[config.mk]
export PLATFORM = ihp-sg13g2
export DESIGN_NAME = cmd_parser_flat
export DESIGN_NICKNAME = d
export VERILOG_FILES = /design/src/rtl/cmd_parser_if.sv /design/src/rtl/cmd_parser.sv /design/src/flat_wrapper.sv
export SDC_FILE = /design/constraint.sdc
export NUM_CORES = 1
export LEC_CHECK = 0
export ABC_AREA = 1
export BUFFER_PORTS_ARGS = -buffer_cell sg13g2_buf_2
export CAP_MARGIN = 40
export CORE_UTILIZATION = 55
export DETAILED_ROUTE_END_ITERATION = 10
export PLACE_DENSITY = 0.82
export SETUP_SLACK_MARGIN = 0.3
export SLEW_MARGIN = 20
export SYNTH_ARGS = -nofsm -noshare
export SYNTH_HDL_FRONTEND = slang
export SYNTH_SLANG_ARGS = --single-unit
[constraint.sdc]
create_clock -name clk -period 7.2 [get_ports clk]
set_input_delay 1.44 -clock clk [delete_from_list [all_inputs] [get_ports clk]]
set_output_delay 1.44 -clock clk [all_outputs]
set_load 0.02 [all_outputs]
[src/rtl/cmd_parser_if.sv]
// ----------------------------------------------------------------------------
// cmd_parser_if
// Groups the byte-input and register-write signals of cmd_parser.
//
// Signals:
//   rx_data    8   received byte, valid while rx_busy is low
//   rx_busy    1   UART receiver busy flag; 1->0 marks a completed byte
//   wr_en      1   one-cycle register-write strobe
//   wr_addr    4   register address, held between frames
//   wr_data    32  register write value, held between frames
//   clr_all    1   one-cycle clear-all-registers strobe
//   frame_err  1   one-cycle rejected/aborted frame strobe
//   in_frame   1   high while a frame is partially received
//   state_dbg  2   current parser FSM state (debug visibility)
//
// Modports:
//   slave  - the parser (consumes rx_*, produces the rest)
//   master - the byte source / register-file side
// ----------------------------------------------------------------------------
interface cmd_parser_if;
    logic [7:0]  rx_data;
    logic        rx_busy;
    logic        wr_en;
    logic [3:0]  wr_addr;
    logic [31:0] wr_data;
    logic        clr_all;
    logic        frame_err;
    logic        in_frame;
    logic [1:0]  state_dbg;

    modport slave (
        input  rx_data, rx_busy,
        output wr_en, wr_addr, wr_data, clr_all, frame_err, in_frame, state_dbg
    );

    modport master (
        output rx_data, rx_busy,
        input  wr_en, wr_addr, wr_data, clr_all, frame_err, in_frame, state_dbg
    );
endinterface

[src/rtl/cmd_parser.sv]
// ----------------------------------------------------------------------------
// cmd_parser
// Parses framed register commands arriving byte by byte from a UART receiver.
// Frame: command byte, then 4 data bytes MSB first (plus an XOR checksum byte
// when CMD_PARSER_CHECKSUM_EN is defined). Commands below NUM_REGS write a
// register, 0x0F clears all registers, anything else is rejected.
//
// Parameters:
//   TIMEOUT_CYCLES  max clk cycles allowed between bytes of one frame
//   NUM_REGS        number of writable register addresses (0..NUM_REGS-1)
//
// Ports:
//   clk   rising-edge clock
//   rst   asynchronous active-high reset
//   bus   cmd_parser_if.slave (rx_data/rx_busy in; wr_en, wr_addr, wr_data,
//         clr_all, frame_err, in_frame, state_dbg out)
//
// Build option:
//   CMD_PARSER_CHECKSUM_EN  adds a 6th checksum byte (XOR of bytes 1..5)
// ----------------------------------------------------------------------------
module cmd_parser #(
    parameter int TIMEOUT_CYCLES = 20000,
    parameter int NUM_REGS       = 12
) (
    input  logic         clk,
    input  logic         rst,
    cmd_parser_if.slave  bus
);

`ifdef CMD_PARSER_CHECKSUM_EN
    typedef enum logic [1:0] {IDLE = 2'd0, DATA = 2'd1, EXEC = 2'd2, CHK = 2'd3} state_t;
`else
    typedef enum logic [1:0] {IDLE = 2'd0, DATA = 2'd1, EXEC = 2'd2} state_t;
`endif

    state_t      state_q, state_d;
    logic        prev_busy_q;
    logic [7:0]  cmd_q, cmd_d;
    logic [31:0] buf_q, buf_d;
    logic [1:0]  cnt_q, cnt_d;
    logic [31:0] gap_q, gap_d;
    logic        wr_en_q, wr_en_d;
    logic        clr_q, clr_d;
    logic        ferr_q, ferr_d;
    logic [3:0]  addr_q, addr_d;
    logic [31:0] data_q, data_d;
`ifdef CMD_PARSER_CHECKSUM_EN
    logic [7:0]  xor_q, xor_d;
`endif

    logic byte_stb;
    logic in_frame_w;
    logic timeout;
    logic do_exec;

    // A byte completes on the falling edge of rx_busy.
    assign byte_stb   = prev_busy_q && !bus.rx_busy;
`ifdef CMD_PARSER_CHECKSUM_EN
    assign in_frame_w = (state_q == DATA) || (state_q == CHK);
`else
    assign in_frame_w = (state_q == DATA);
`endif
    assign timeout    = in_frame_w && (gap_q >= TIMEOUT_CYCLES[31:0]);

    always_comb begin
        state_d = state_q;
        cmd_d   = cmd_q;
        buf_d   = buf_q;
        cnt_d   = cnt_q;
        wr_en_d = 1'b0;
        clr_d   = 1'b0;
        ferr_d  = 1'b0;
        addr_d  = addr_q;
        data_d  = data_q;
        do_exec = 1'b0;
`ifdef CMD_PARSER_CHECKSUM_EN
        xor_d   = xor_q;
`endif
        // Gap counter only runs mid-frame; any accepted byte restarts it.
        gap_d = (byte_stb || !in_frame_w) ? 32'd0 : gap_q + 32'd1;

        case (state_q)
            // EXEC behaves like IDLE for incoming bytes: no back-pressure.
            IDLE, EXEC: begin
                state_d = IDLE;
                if (byte_stb) begin
                    state_d = DATA;
                    cmd_d   = bus.rx_data;
                    buf_d   = 32'd0;
                    cnt_d   = 2'd0;
`ifdef CMD_PARSER_CHECKSUM_EN
                    xor_d   = bus.rx_data;
`endif
                end
            end
            DATA: begin
                // Byte has priority over a simultaneous timeout.
                if (byte_stb) begin
                    buf_d = {buf_q[23:0], bus.rx_data};
                    cnt_d = cnt_q + 2'd1;
`ifdef CMD_PARSER_CHECKSUM_EN
                    xor_d = xor_q ^ bus.rx_data;
                    if (cnt_q == 2'd3) state_d = CHK;
`else
                    if (cnt_q == 2'd3) do_exec = 1'b1;
`endif
                end else if (timeout) begin
                    state_d = IDLE;
                    buf_d   = 32'd0;
                    ferr_d  = 1'b1;
                end
            end
`ifdef CMD_PARSER_CHECKSUM_EN
            CHK: begin
                if (byte_stb) begin
                    if (bus.rx_data == xor_q) begin
                        do_exec = 1'b1;
                    end else begin
                        state_d = IDLE;
                        buf_d   = 32'd0;
                        ferr_d  = 1'b1;
                    end
                end else if (timeout) begin
                    state_d = IDLE;
                    buf_d   = 32'd0;
                    ferr_d  = 1'b1;
                end
            end
`endif
            default: state_d = IDLE;
        endcase

        // Strobes are registered so they appear the cycle after the final byte.
        if (do_exec) begin
            state_d = EXEC;
            if (cmd_q == 8'h0F) begin
                clr_d = 1'b1;
            end else if ({24'd0, cmd_q} < NUM_REGS[31:0]) begin
                wr_en_d = 1'b1;
                addr_d  = cmd_q[3:0];
                data_d  = buf_d;
            end else begin
                ferr_d = 1'b1;
            end
        end
    end

    always_ff @(posedge clk or posedge rst) begin
        if (rst) begin
            state_q     <= IDLE;
            prev_busy_q <= 1'b0;
            cmd_q       <= 8'd0;
            buf_q       <= 32'd0;
            cnt_q       <= 2'd0;
            gap_q       <= 32'd0;
            wr_en_q     <= 1'b0;
            clr_q       <= 1'b0;
            ferr_q      <= 1'b0;
            addr_q      <= 4'd0;
            data_q      <= 32'd0;
`ifdef CMD_PARSER_CHECKSUM_EN
            xor_q       <= 8'd0;
`endif
        end else begin
            state_q     <= state_d;
            prev_busy_q <= bus.rx_busy;
            cmd_q       <= cmd_d;
            buf_q       <= buf_d;
            cnt_q       <= cnt_d;
            gap_q       <= gap_d;
            wr_en_q     <= wr_en_d;
            clr_q       <= clr_d;
            ferr_q      <= ferr_d;
            addr_q      <= addr_d;
            data_q      <= data_d;
`ifdef CMD_PARSER_CHECKSUM_EN
            xor_q       <= xor_d;
`endif
        end
    end

    assign bus.wr_en     = wr_en_q;
    assign bus.clr_all   = clr_q;
    assign bus.frame_err = ferr_q;
    assign bus.wr_addr   = addr_q;
    assign bus.wr_data   = data_q;
    assign bus.in_frame  = in_frame_w;
    assign bus.state_dbg = state_q;

endmodule

[src/flat_wrapper.sv]
// flat-port wrapper written by rule: the top's interface ports become plain ports
module cmd_parser_flat 
#(
    parameter int TIMEOUT_CYCLES = 20000,
    parameter int NUM_REGS       = 12
)
  (clk, rst, bus_rx_data, bus_rx_busy, bus_wr_en, bus_wr_addr, bus_wr_data, bus_clr_all, bus_frame_err, bus_in_frame, bus_state_dbg);
  cmd_parser_if bus_i ();
  input  logic clk;
  input  logic rst;
  input wire logic [$bits(bus_i.rx_data)-1:0] bus_rx_data;
  input wire logic [$bits(bus_i.rx_busy)-1:0] bus_rx_busy;
  output wire logic [$bits(bus_i.wr_en)-1:0] bus_wr_en;
  output wire logic [$bits(bus_i.wr_addr)-1:0] bus_wr_addr;
  output wire logic [$bits(bus_i.wr_data)-1:0] bus_wr_data;
  output wire logic [$bits(bus_i.clr_all)-1:0] bus_clr_all;
  output wire logic [$bits(bus_i.frame_err)-1:0] bus_frame_err;
  output wire logic [$bits(bus_i.in_frame)-1:0] bus_in_frame;
  output wire logic [$bits(bus_i.state_dbg)-1:0] bus_state_dbg;
  assign bus_i.rx_data = bus_rx_data;
  assign bus_i.rx_busy = bus_rx_busy;
  assign bus_wr_en = bus_i.wr_en;
  assign bus_wr_addr = bus_i.wr_addr;
  assign bus_wr_data = bus_i.wr_data;
  assign bus_clr_all = bus_i.clr_all;
  assign bus_frame_err = bus_i.frame_err;
  assign bus_in_frame = bus_i.in_frame;
  assign bus_state_dbg = bus_i.state_dbg;
  cmd_parser #(.TIMEOUT_CYCLES(TIMEOUT_CYCLES), .NUM_REGS(NUM_REGS)) u_core (.clk(clk), .rst(rst), .bus(bus_i));
endmodule
==> summary.txt, run 1 <==
Timing
  – Final worst path period need: 3030 ps
  – Slew Limit Fails: 0
  – Aggregate negative setup slack: 0 ps
  – Final hold slack: 295 ps
  – Final hold vios: 0
  – Final setup fails: 0
  – Clock skew after layout: 10.8 ps
  – Max frequency: 330 MHz
  – Pins over their fanout limit: 1
  – Slew HR: 0.889
  – RSZ-0062 raised after global routing: false
  – Worst-Margin Slew: 279 ps
  – Final Cycle Share: 0.421

Placement
  – Post-DP Area: 9040 µm²
  – Placed Instances: 518
  – Port buffer count: 52
  – RePlAce Congestion: 0.519
  – DP Wirelength: 10800 µm

Worst setup path
  – Worst Path Required: 7490 ps
  – Crit start category: input port
  – Crit-path max FO: 8
  – Critical path start-end classification: in2reg
  – Flop-to-flop setup slack: 4590 ps
  – Reg2reg end: u_core.gap_q[31]
  – Worst r2r src: u_core.gap_q[0]
  – Arrival time at the worst endpoint: 3320 ps
  – Register-to-Register Path Depth: 13
  – Critical Path End Type: flip-flop

Power
  – Internal: 1.60 mW
  – Cell Pwr Density: 208 nW/µm²
  – Sw Share: 0.230
  – Reg power frac: 0.587
  – LEAKAGE: 379 nW
  – Clock share of power: 0.257
  – Combinational Power Share: 0.156
  – Sw Pwr: 0.478 mW
  – Maximum vdd drop: 2650 µV
  – Pwr Total: 2.08 mW

Clock tree
  – Worst-case clock buffer depth: 3
  – CTS Hold Buffers Added: 0
  – Clock slew at reported path FFs: 30 ps
  – Htree depth: 5
  – Skew-Pair Late Insertion Delay: 420 ps
  – Setup Fix Bufs, Post-CTS: 0
  – Root Buffer: buf_4
  – CTS tree: done
  – Clock buffer count from CTS: 49
  – PostCTS Resize Cnt: 0
  – Sink Count: 116

Floorplanning
  – I/O pins: 53
  – Initial Utilization: 0.564
  – Tap Cells: 0
  – Row cnt: 32
  – Die Wd: 159 µm
  – Core Region: 14900 µm²
  – Die footprint: 25200 µm²
  – Height of the die: 159 µm

Finish
  – Ant diodes: 0
  – Area Overhead vs Synth: 18.4%
  – Fin cells: 579
  – Design Area, Final: 9960 µm²
  – Share of cells above drive strength 1: 0.187
  – Multi-input logic area: 2240 µm²
  – Final nets: 580
  – FF/Latch Area: 5680 µm²
  – Fill count: 669

Routing
  – Residual DRC: 0
  – Via count: 3586
  – Via/cell ratio: 6.19
  – Routed WL per cell: 26.0 µm
  – First-pass detailed-route iteration total: 5
  – Drt total wl: 15000 µm
  – Iter 0 DRT Violations: 271
  – Antenna Nets Post-Route: 0

Synth
  – Syn_nets: 456
  – Synth Register Bits: 116
  – Average size of a mapped cell: 18.9 µm²
  – Warning count from the yosys run: 1
  – Post-Syn Area: 8420 µm²
  – Sequential-to-total area share from yosys stat: 0.675
  – Cells after Synth: 445
  – Synth unique cells: 19

GRT
  – Largest net degree at the start of global routing: 17
  – Vias in the first global route: 3679
  – Initial antenna violation count: 0
  – Grt total ovfl: 0
  – Gr usage total: 0.0824
  – First-pass GRT wire length: 24300 µm

Run
  – Max-Cap Viols: 0

Min path
  – Hold Crit Class: reg2reg
  – Hold_sp: u_core.gap_q[0]
  – Worst Hold Path Cells: 1
  – Hold path endpoint: u_core.gap_q[0]

Outcome
  – Failing checks: max-fanout violations
  – Status: finished, violations left
[cell usage after synthesis (all sizes together)]
cell | n | area (µm²)
nor2 | 77 | 559
nand2b | 1 | 14.5
inv | 68 | 370
o21ai | 4 | 36.3
mux2 | 8 | 145
and2 | 1 | 9.07
buf | 17 | 123
or4 | 1 | 14.5
nand4 | 6 | 65.3
a21oi | 41 | 372
nand3 | 5 | 45.4
a22oi | 33 | 358
nor2b | 8 | 76.2
nand2 | 20 | 145
nor3 | 34 | 345
dfrbpq | 116 | 5680
nor4 | 5 | 54.4
[power groups by stage]
| stage | clock, mW | combinational (mW) | sequential, mW |
|---|---|---|---|
| 5_1_grt | 0.571 | 0.359 | 1.23 |
| 2_1_floorplan | 0 | 0.140 | 1.26 |
| 6_report | 0.533 | 0.324 | 1.22 |
| 3_5_place_dp | 0 | 0.324 | 1.22 |
| 4_1_cts | 0.536 | 0.328 | 1.22 |
| 3_3_place_gp | 0 | 0.310 | 1.22 |
[cells by family (layout without fill, tap and decap cells)]
kind of cell	count (synthesis)	count (layout)	synth area share
AND/OR/NAND/NOR	158	158	0.158
flip-flops	116	116	0.675
buffers and inverters	85	219	0.0586
AO/OA/AOI/OAI	78	78	0.0910
multiplexers	8	8	0.0172
[flip-flops by register name, indices dropped and copies added, names as in the netlist]
name,flops
u_core.bus.state_dbg,2
u_core.prev_busy_q,1
u_core.gap_q,32
u_core.bus.frame_err,1
u_core.bus.wr_data,32
u_core.bus.wr_en,1
u_core.cmd_q,8
u_core.bus.wr_addr,4
u_core.cnt_q,2
u_core.buf_q,32
u_core.bus.clr_all,1
[worst max-delay path, stage by stage]
cell	delay [ps]
buf_2	60
nor2b_1	110
inv_1	90
nor2_1	240
inv_1	110
nor3_1	150
inv_1	80
nor2_1	140
buf_1	190
buf_1	180
buf_1	190
buf_1	190
nor2_1	70
a21oi_1	80
[stage by stage]
step	setup slack (ps)	utilization
3_5_place_dp	3780	0.606
5_1_grt	4000	0.668
2_1_floorplan	3560	-
3_3_place_gp	3990	0.606
6_report	4170	0.668
4_1_cts	4230	0.668
[metal layers]
layer / global-route usage / up-vias / wire [µm]
Metal1: - / 1829 / -
Metal2: 0.216 / 1657 / 8170
Metal3: 0.124 / 96 / 6370
Metal4: 0.00107 / 4 / 481
Metal5: 0 / - / 5
[cell usage in the layout, fill, tap and decap left out]
master    synthesis  final
or4_1             1      1
buf_2             0     52
inv_1            68     80
mux2_1            8      8
nor3_2            5      5
nand2_1          20     20
o21ai_1           4      4
nor3_1           29     29
a22oi_1          33     33
nand3_1           5      5
nand2b_2          1      1
nor2_1           77     77
a21oi_1          41     41
buf_4             0     33
buf_8             0     16
nor2b_2           1      1
buf_1            17     38
nand4_1           6      6
nor4_1            5      5
nor2b_1           7      7
and2_1            1      1
dfrbpq_1        116    116
[final cells by class]
class / instances / share of cell area
sequential: 116 / 0.570
clock inverter: 12 / 0.00656
timing repair buffer: 90 / 0.0750
multi-input combinational: 244 / 0.225
inverter: 68 / 0.0372
clock buffer: 49 / 0.0860
[how the worst max path moves through the flow]
| stage | startpoint | end | slack, ps | cells past startpoint |
|---|---|---|---|---|
| 2_1_floorplan | rst | u_core.buf_q[0] | 3560 | 1 |
| 3_3_place_gp | bus_rx_busy | u_core.bus.wr_data[21] | 3990 | 14 |
| 3_5_place_dp | bus_rx_busy | u_core.bus.wr_data[24] | 3780 | 14 |
| 4_1_cts | bus_rx_busy | u_core.bus.wr_data[25] | 4230 | 14 |
| 5_1_grt | bus_rx_busy | u_core.bus.wr_data[29] | 4000 | 14 |
| 6_report | bus_rx_busy | u_core.bus.wr_data[29] | 4170 | 14 |
No activity file was read; power rests on OpenSTA's default activity.
==> inputs of run 2 (changes only) <==
CORE_UTILIZATION = 51   (was 55)
PLACE_DENSITY = 0.8   (was 0.82)
clock period = 2.58 ns   (was 7.2 ns; I/O delays follow)
==> run 2 against run 1 <==
  * The run still ends with max-fanout violations unresolved
  * Register-to-register slack lost 4200 ps
  * Sequential share of layout area fell by 1.1 points
  * Clock skew up 2.2 ps
  * Largest cell class unchanged
  * Clock power rose to 2.8 times the previous value
  * Final cell count up 4.3%
  * First-iteration DRC count shrank 1.5%
  * Global-route usage shrank 0.38 points
  * Highest routed layer is now Metal4
  * Via count rose by 3.7%
  * Core utilization is 3.2 points lower
  * Power increased to 2.8 times the previous value
  * Largest power group unchanged
  * Critical endpoint is now u_core.gap_q[31]
  * Die area increased by 6.1%
==> summary.txt, run 2 (synthesized netlist as in run 1, its figures left out) <==
Outcome
  – Status: finished, violations left
  – Failing checks: max-fanout violations

Placement
  – Port buffer count: 52 (unchanged)
  – RePlAce Congestion: 0.494 (-4.8%)
  – Dpl ws: 147 ps (-3630 ps)
  – DP Wirelength: 10300 µm (-4.8%)

Floorplanning
  – I/O pins: 53 (unchanged)
  – Initial Utilization: 0.527 (-0.0376)
  – Die Wd: 163 µm (+3.0%)
  – Height of the die: 163 µm (+3.0%)
  – Core Region: 16000 µm² (+7.1%)
  – Tap Cells: 0 (unchanged)
  – Die footprint: 26700 µm² (+6.1%)
  – Row cnt: 33 (+3.1%)

Finish
  – Area Overhead vs Synth: 20.7%
  – Most frequent cells in the layout: dfrbpq_1, inv_1, nor2_1
  – Most common cell after layout, fill and taps aside: dfrbpq_1
  – Share of cells above drive strength 1: 0.192 (+0.00552)
  – Final nets: 605 (+4.3%)
  – Ant diodes: 0 (unchanged)

Worst setup path
  – Buf/Inv on CP: 2 (-6)
  – Flop-to-flop setup slack: 390 ps (-4200 ps)
  – Crit-path max FO: 5 (-3)
  – Worst Path Required: 2880 ps (-4610 ps)
  – CP startpoint: u_core.gap_q[0]
  – Critical path start-end classification: reg2reg
  – Crit path cell chain: nand3_1 -> nor3_2 -> nand4_1 -> buf_2 -> nor3_2 -> nand4_1 -> nor3_2 -> nand4_1 -> buf_2 -> nor3_2 -> nand4_1 -> nor3_2 -> nand3_1 -> nand2b_2 -> nor2b_2
  – Crit path max-delay family: simple AND/OR/NAND/NOR gates
  – Crit start category: flip-flop
  – Critical Path End Type: flip-flop
  – CP Depth: 15 (+1)
  – Crit path top cell by count: nor3_2
  – CP Capture Point: u_core.gap_q[31]
  – Max stage delay on crit path: 200 ps (-40 ps)
  – Reg2reg end: u_core.gap_q[31]
  – Worst r2r src: u_core.gap_q[0]
  – Crit-path slowest cell: dfrbpq_2
  – Register-to-Register Path Depth: 15 (+2)
  – Arrival time at the worst endpoint: 2490 ps (-830 ps)

Timing
  – Pins over their fanout limit: 1 (unchanged)
  – Final Cycle Share: 0.849
  – Final hold vios: 0 (unchanged)
  – Aggregate negative setup slack: 0 ps (unchanged)
  – Final setup fails: 0 (unchanged)
  – Final hold slack: 187 ps (-109 ps)
  – PnR worst setup slack: 389 ps (-3780 ps)
  – Slew Limit Fails: 0 (unchanged)
  – Final worst path period need: 2190 ps
  – Slew HR: 0.849 (-0.0394)
  – RSZ-0062 raised after global routing: false
  – Max frequency: 456 MHz
  – Worst-Margin Slew: 377 ps (+98.9 ps)
  – Clock skew after layout: 13.1 ps (+2.25 ps)

Routing
  – Residual DRC: 0 (unchanged)
  – Routed WL per cell: 24.5 µm (-5.7%)
  – Via count: 3720 (+3.7%)
  – First-pass detailed-route iteration total: 4 (-1)
  – Drt total wl: 14800 µm (-1.6%)
  – Iter 0 DRT Violations: 267 (-1.5%)
  – Antenna Nets Post-Route: 0 (unchanged)
  – Via/cell ratio: 6.16 (-0.56%)

Clock tree
  – Clock slew at reported path FFs: 40 ps (about the same)
  – Clock buffer count from CTS: 49 (unchanged)
  – Sink Count: 116 (unchanged)
  – Htree depth: 5 (unchanged)
  – CTS tree: done
  – Worst-case clock buffer depth: 3 (unchanged)
  – Skew-Pair Late Insertion Delay: 430 ps (about the same)
  – Root Buffer: buf_4

GRT
  – Global routing usage on Metal3: 0.124 (about the same)
  – Initial antenna violation count: 0 (unchanged)
  – First-pass GRT wire length: 23800 µm (-2.0%)
  – Vias in the first global route: 3779 (+2.7%)
  – Grt total ovfl: 0 (unchanged)
  – Most used routing layer: Metal2
  – Largest net degree at the start of global routing: 17 (unchanged)
  – Gr usage total: 0.0786 (-0.00382)
  – Metal2 usage: 0.198 (-0.0187)
  – Metal4 GRT Util: 0.00103 (-0.0000425)

Min path
  – Hold_sp: bus_rx_busy
  – Hold Crit Class: in2reg

Power
  – Pwr Total: 5.77 mW (+180%)
  – LEAKAGE: 436 nW (+15%)
  – Cell Pwr Density: 568 nW/µm² (+170%)
  – Maximum vdd drop: 6480 µV (+140%)

Run
  – Max-Cap Viols: 0 (unchanged)
run 2: cell types whose count changed in the layout (fill, tap and decap cells not counted), sizes merged:
cell  change
buf      +25
run 2: per-stage QoR:
stage / area, µm² / std cells / utilization
global route: 10200 / 604 / 0.636
CTS: 10100 / 595 / 0.631
global placement: 9100 / 525 / 0.569
detailed placement: 9100 / 525 / 0.569
finish: 10200 / 604 / 0.636
floorplan: 8420 / 445 / -
run 2: final cells by class:
cell class | count | area [µm²]
Clock buffer | 49 | 856
Timing Repair Buffer | 115 | 936
Clock inverter | 12 | 65.3
Inverter | 68 | 372
Sequential cell | 116 | 5690
Fill cell | 733 | 5830
Multi-Input combinational cell | 244 | 2240
run 2: layer usage:
metal,vias to the layer above,part of all wire,routed length [µm]
Metal5,-,0,0
Metal4,0,0.033,494
Metal3,94,0.45,6640
Metal2,1744,0.52,7660
Metal1,1882,-,-
run 2: timing repair:
| action | in CTS | in global routing |
|---|---|---|
| gates resized for setup | 0 | 4 |
| hold buffers | 0 | 0 |
| setup endpoints to repair | 4 | 8 |
| hold endpoints to repair | 0 | 0 |
| setup buffers | 9 | 9 |
| pin swaps | 10 | 10 |
run 2: power by group:
group	total, mW	switching (mW)	internal (mW)
clock network	1.48	0.548	0.933
registers	3.39	0.197	3.19
logic	0.900	0.554	0.346
total	5.77	1.30	4.47
run 2: worst min path at each step:
stage	to	slack [ps]	cells past startpoint
final	u_core.prev_busy_q	190	1
after global routing	u_core.prev_busy_q	150	1
after CTS	u_core.prev_busy_q	170	1
after detailed placement	u_core.gap_q[0]	280	1
after global placement	u_core.gap_q[0]	270	1
after floorplan	u_core.gap_q[0]	260	1
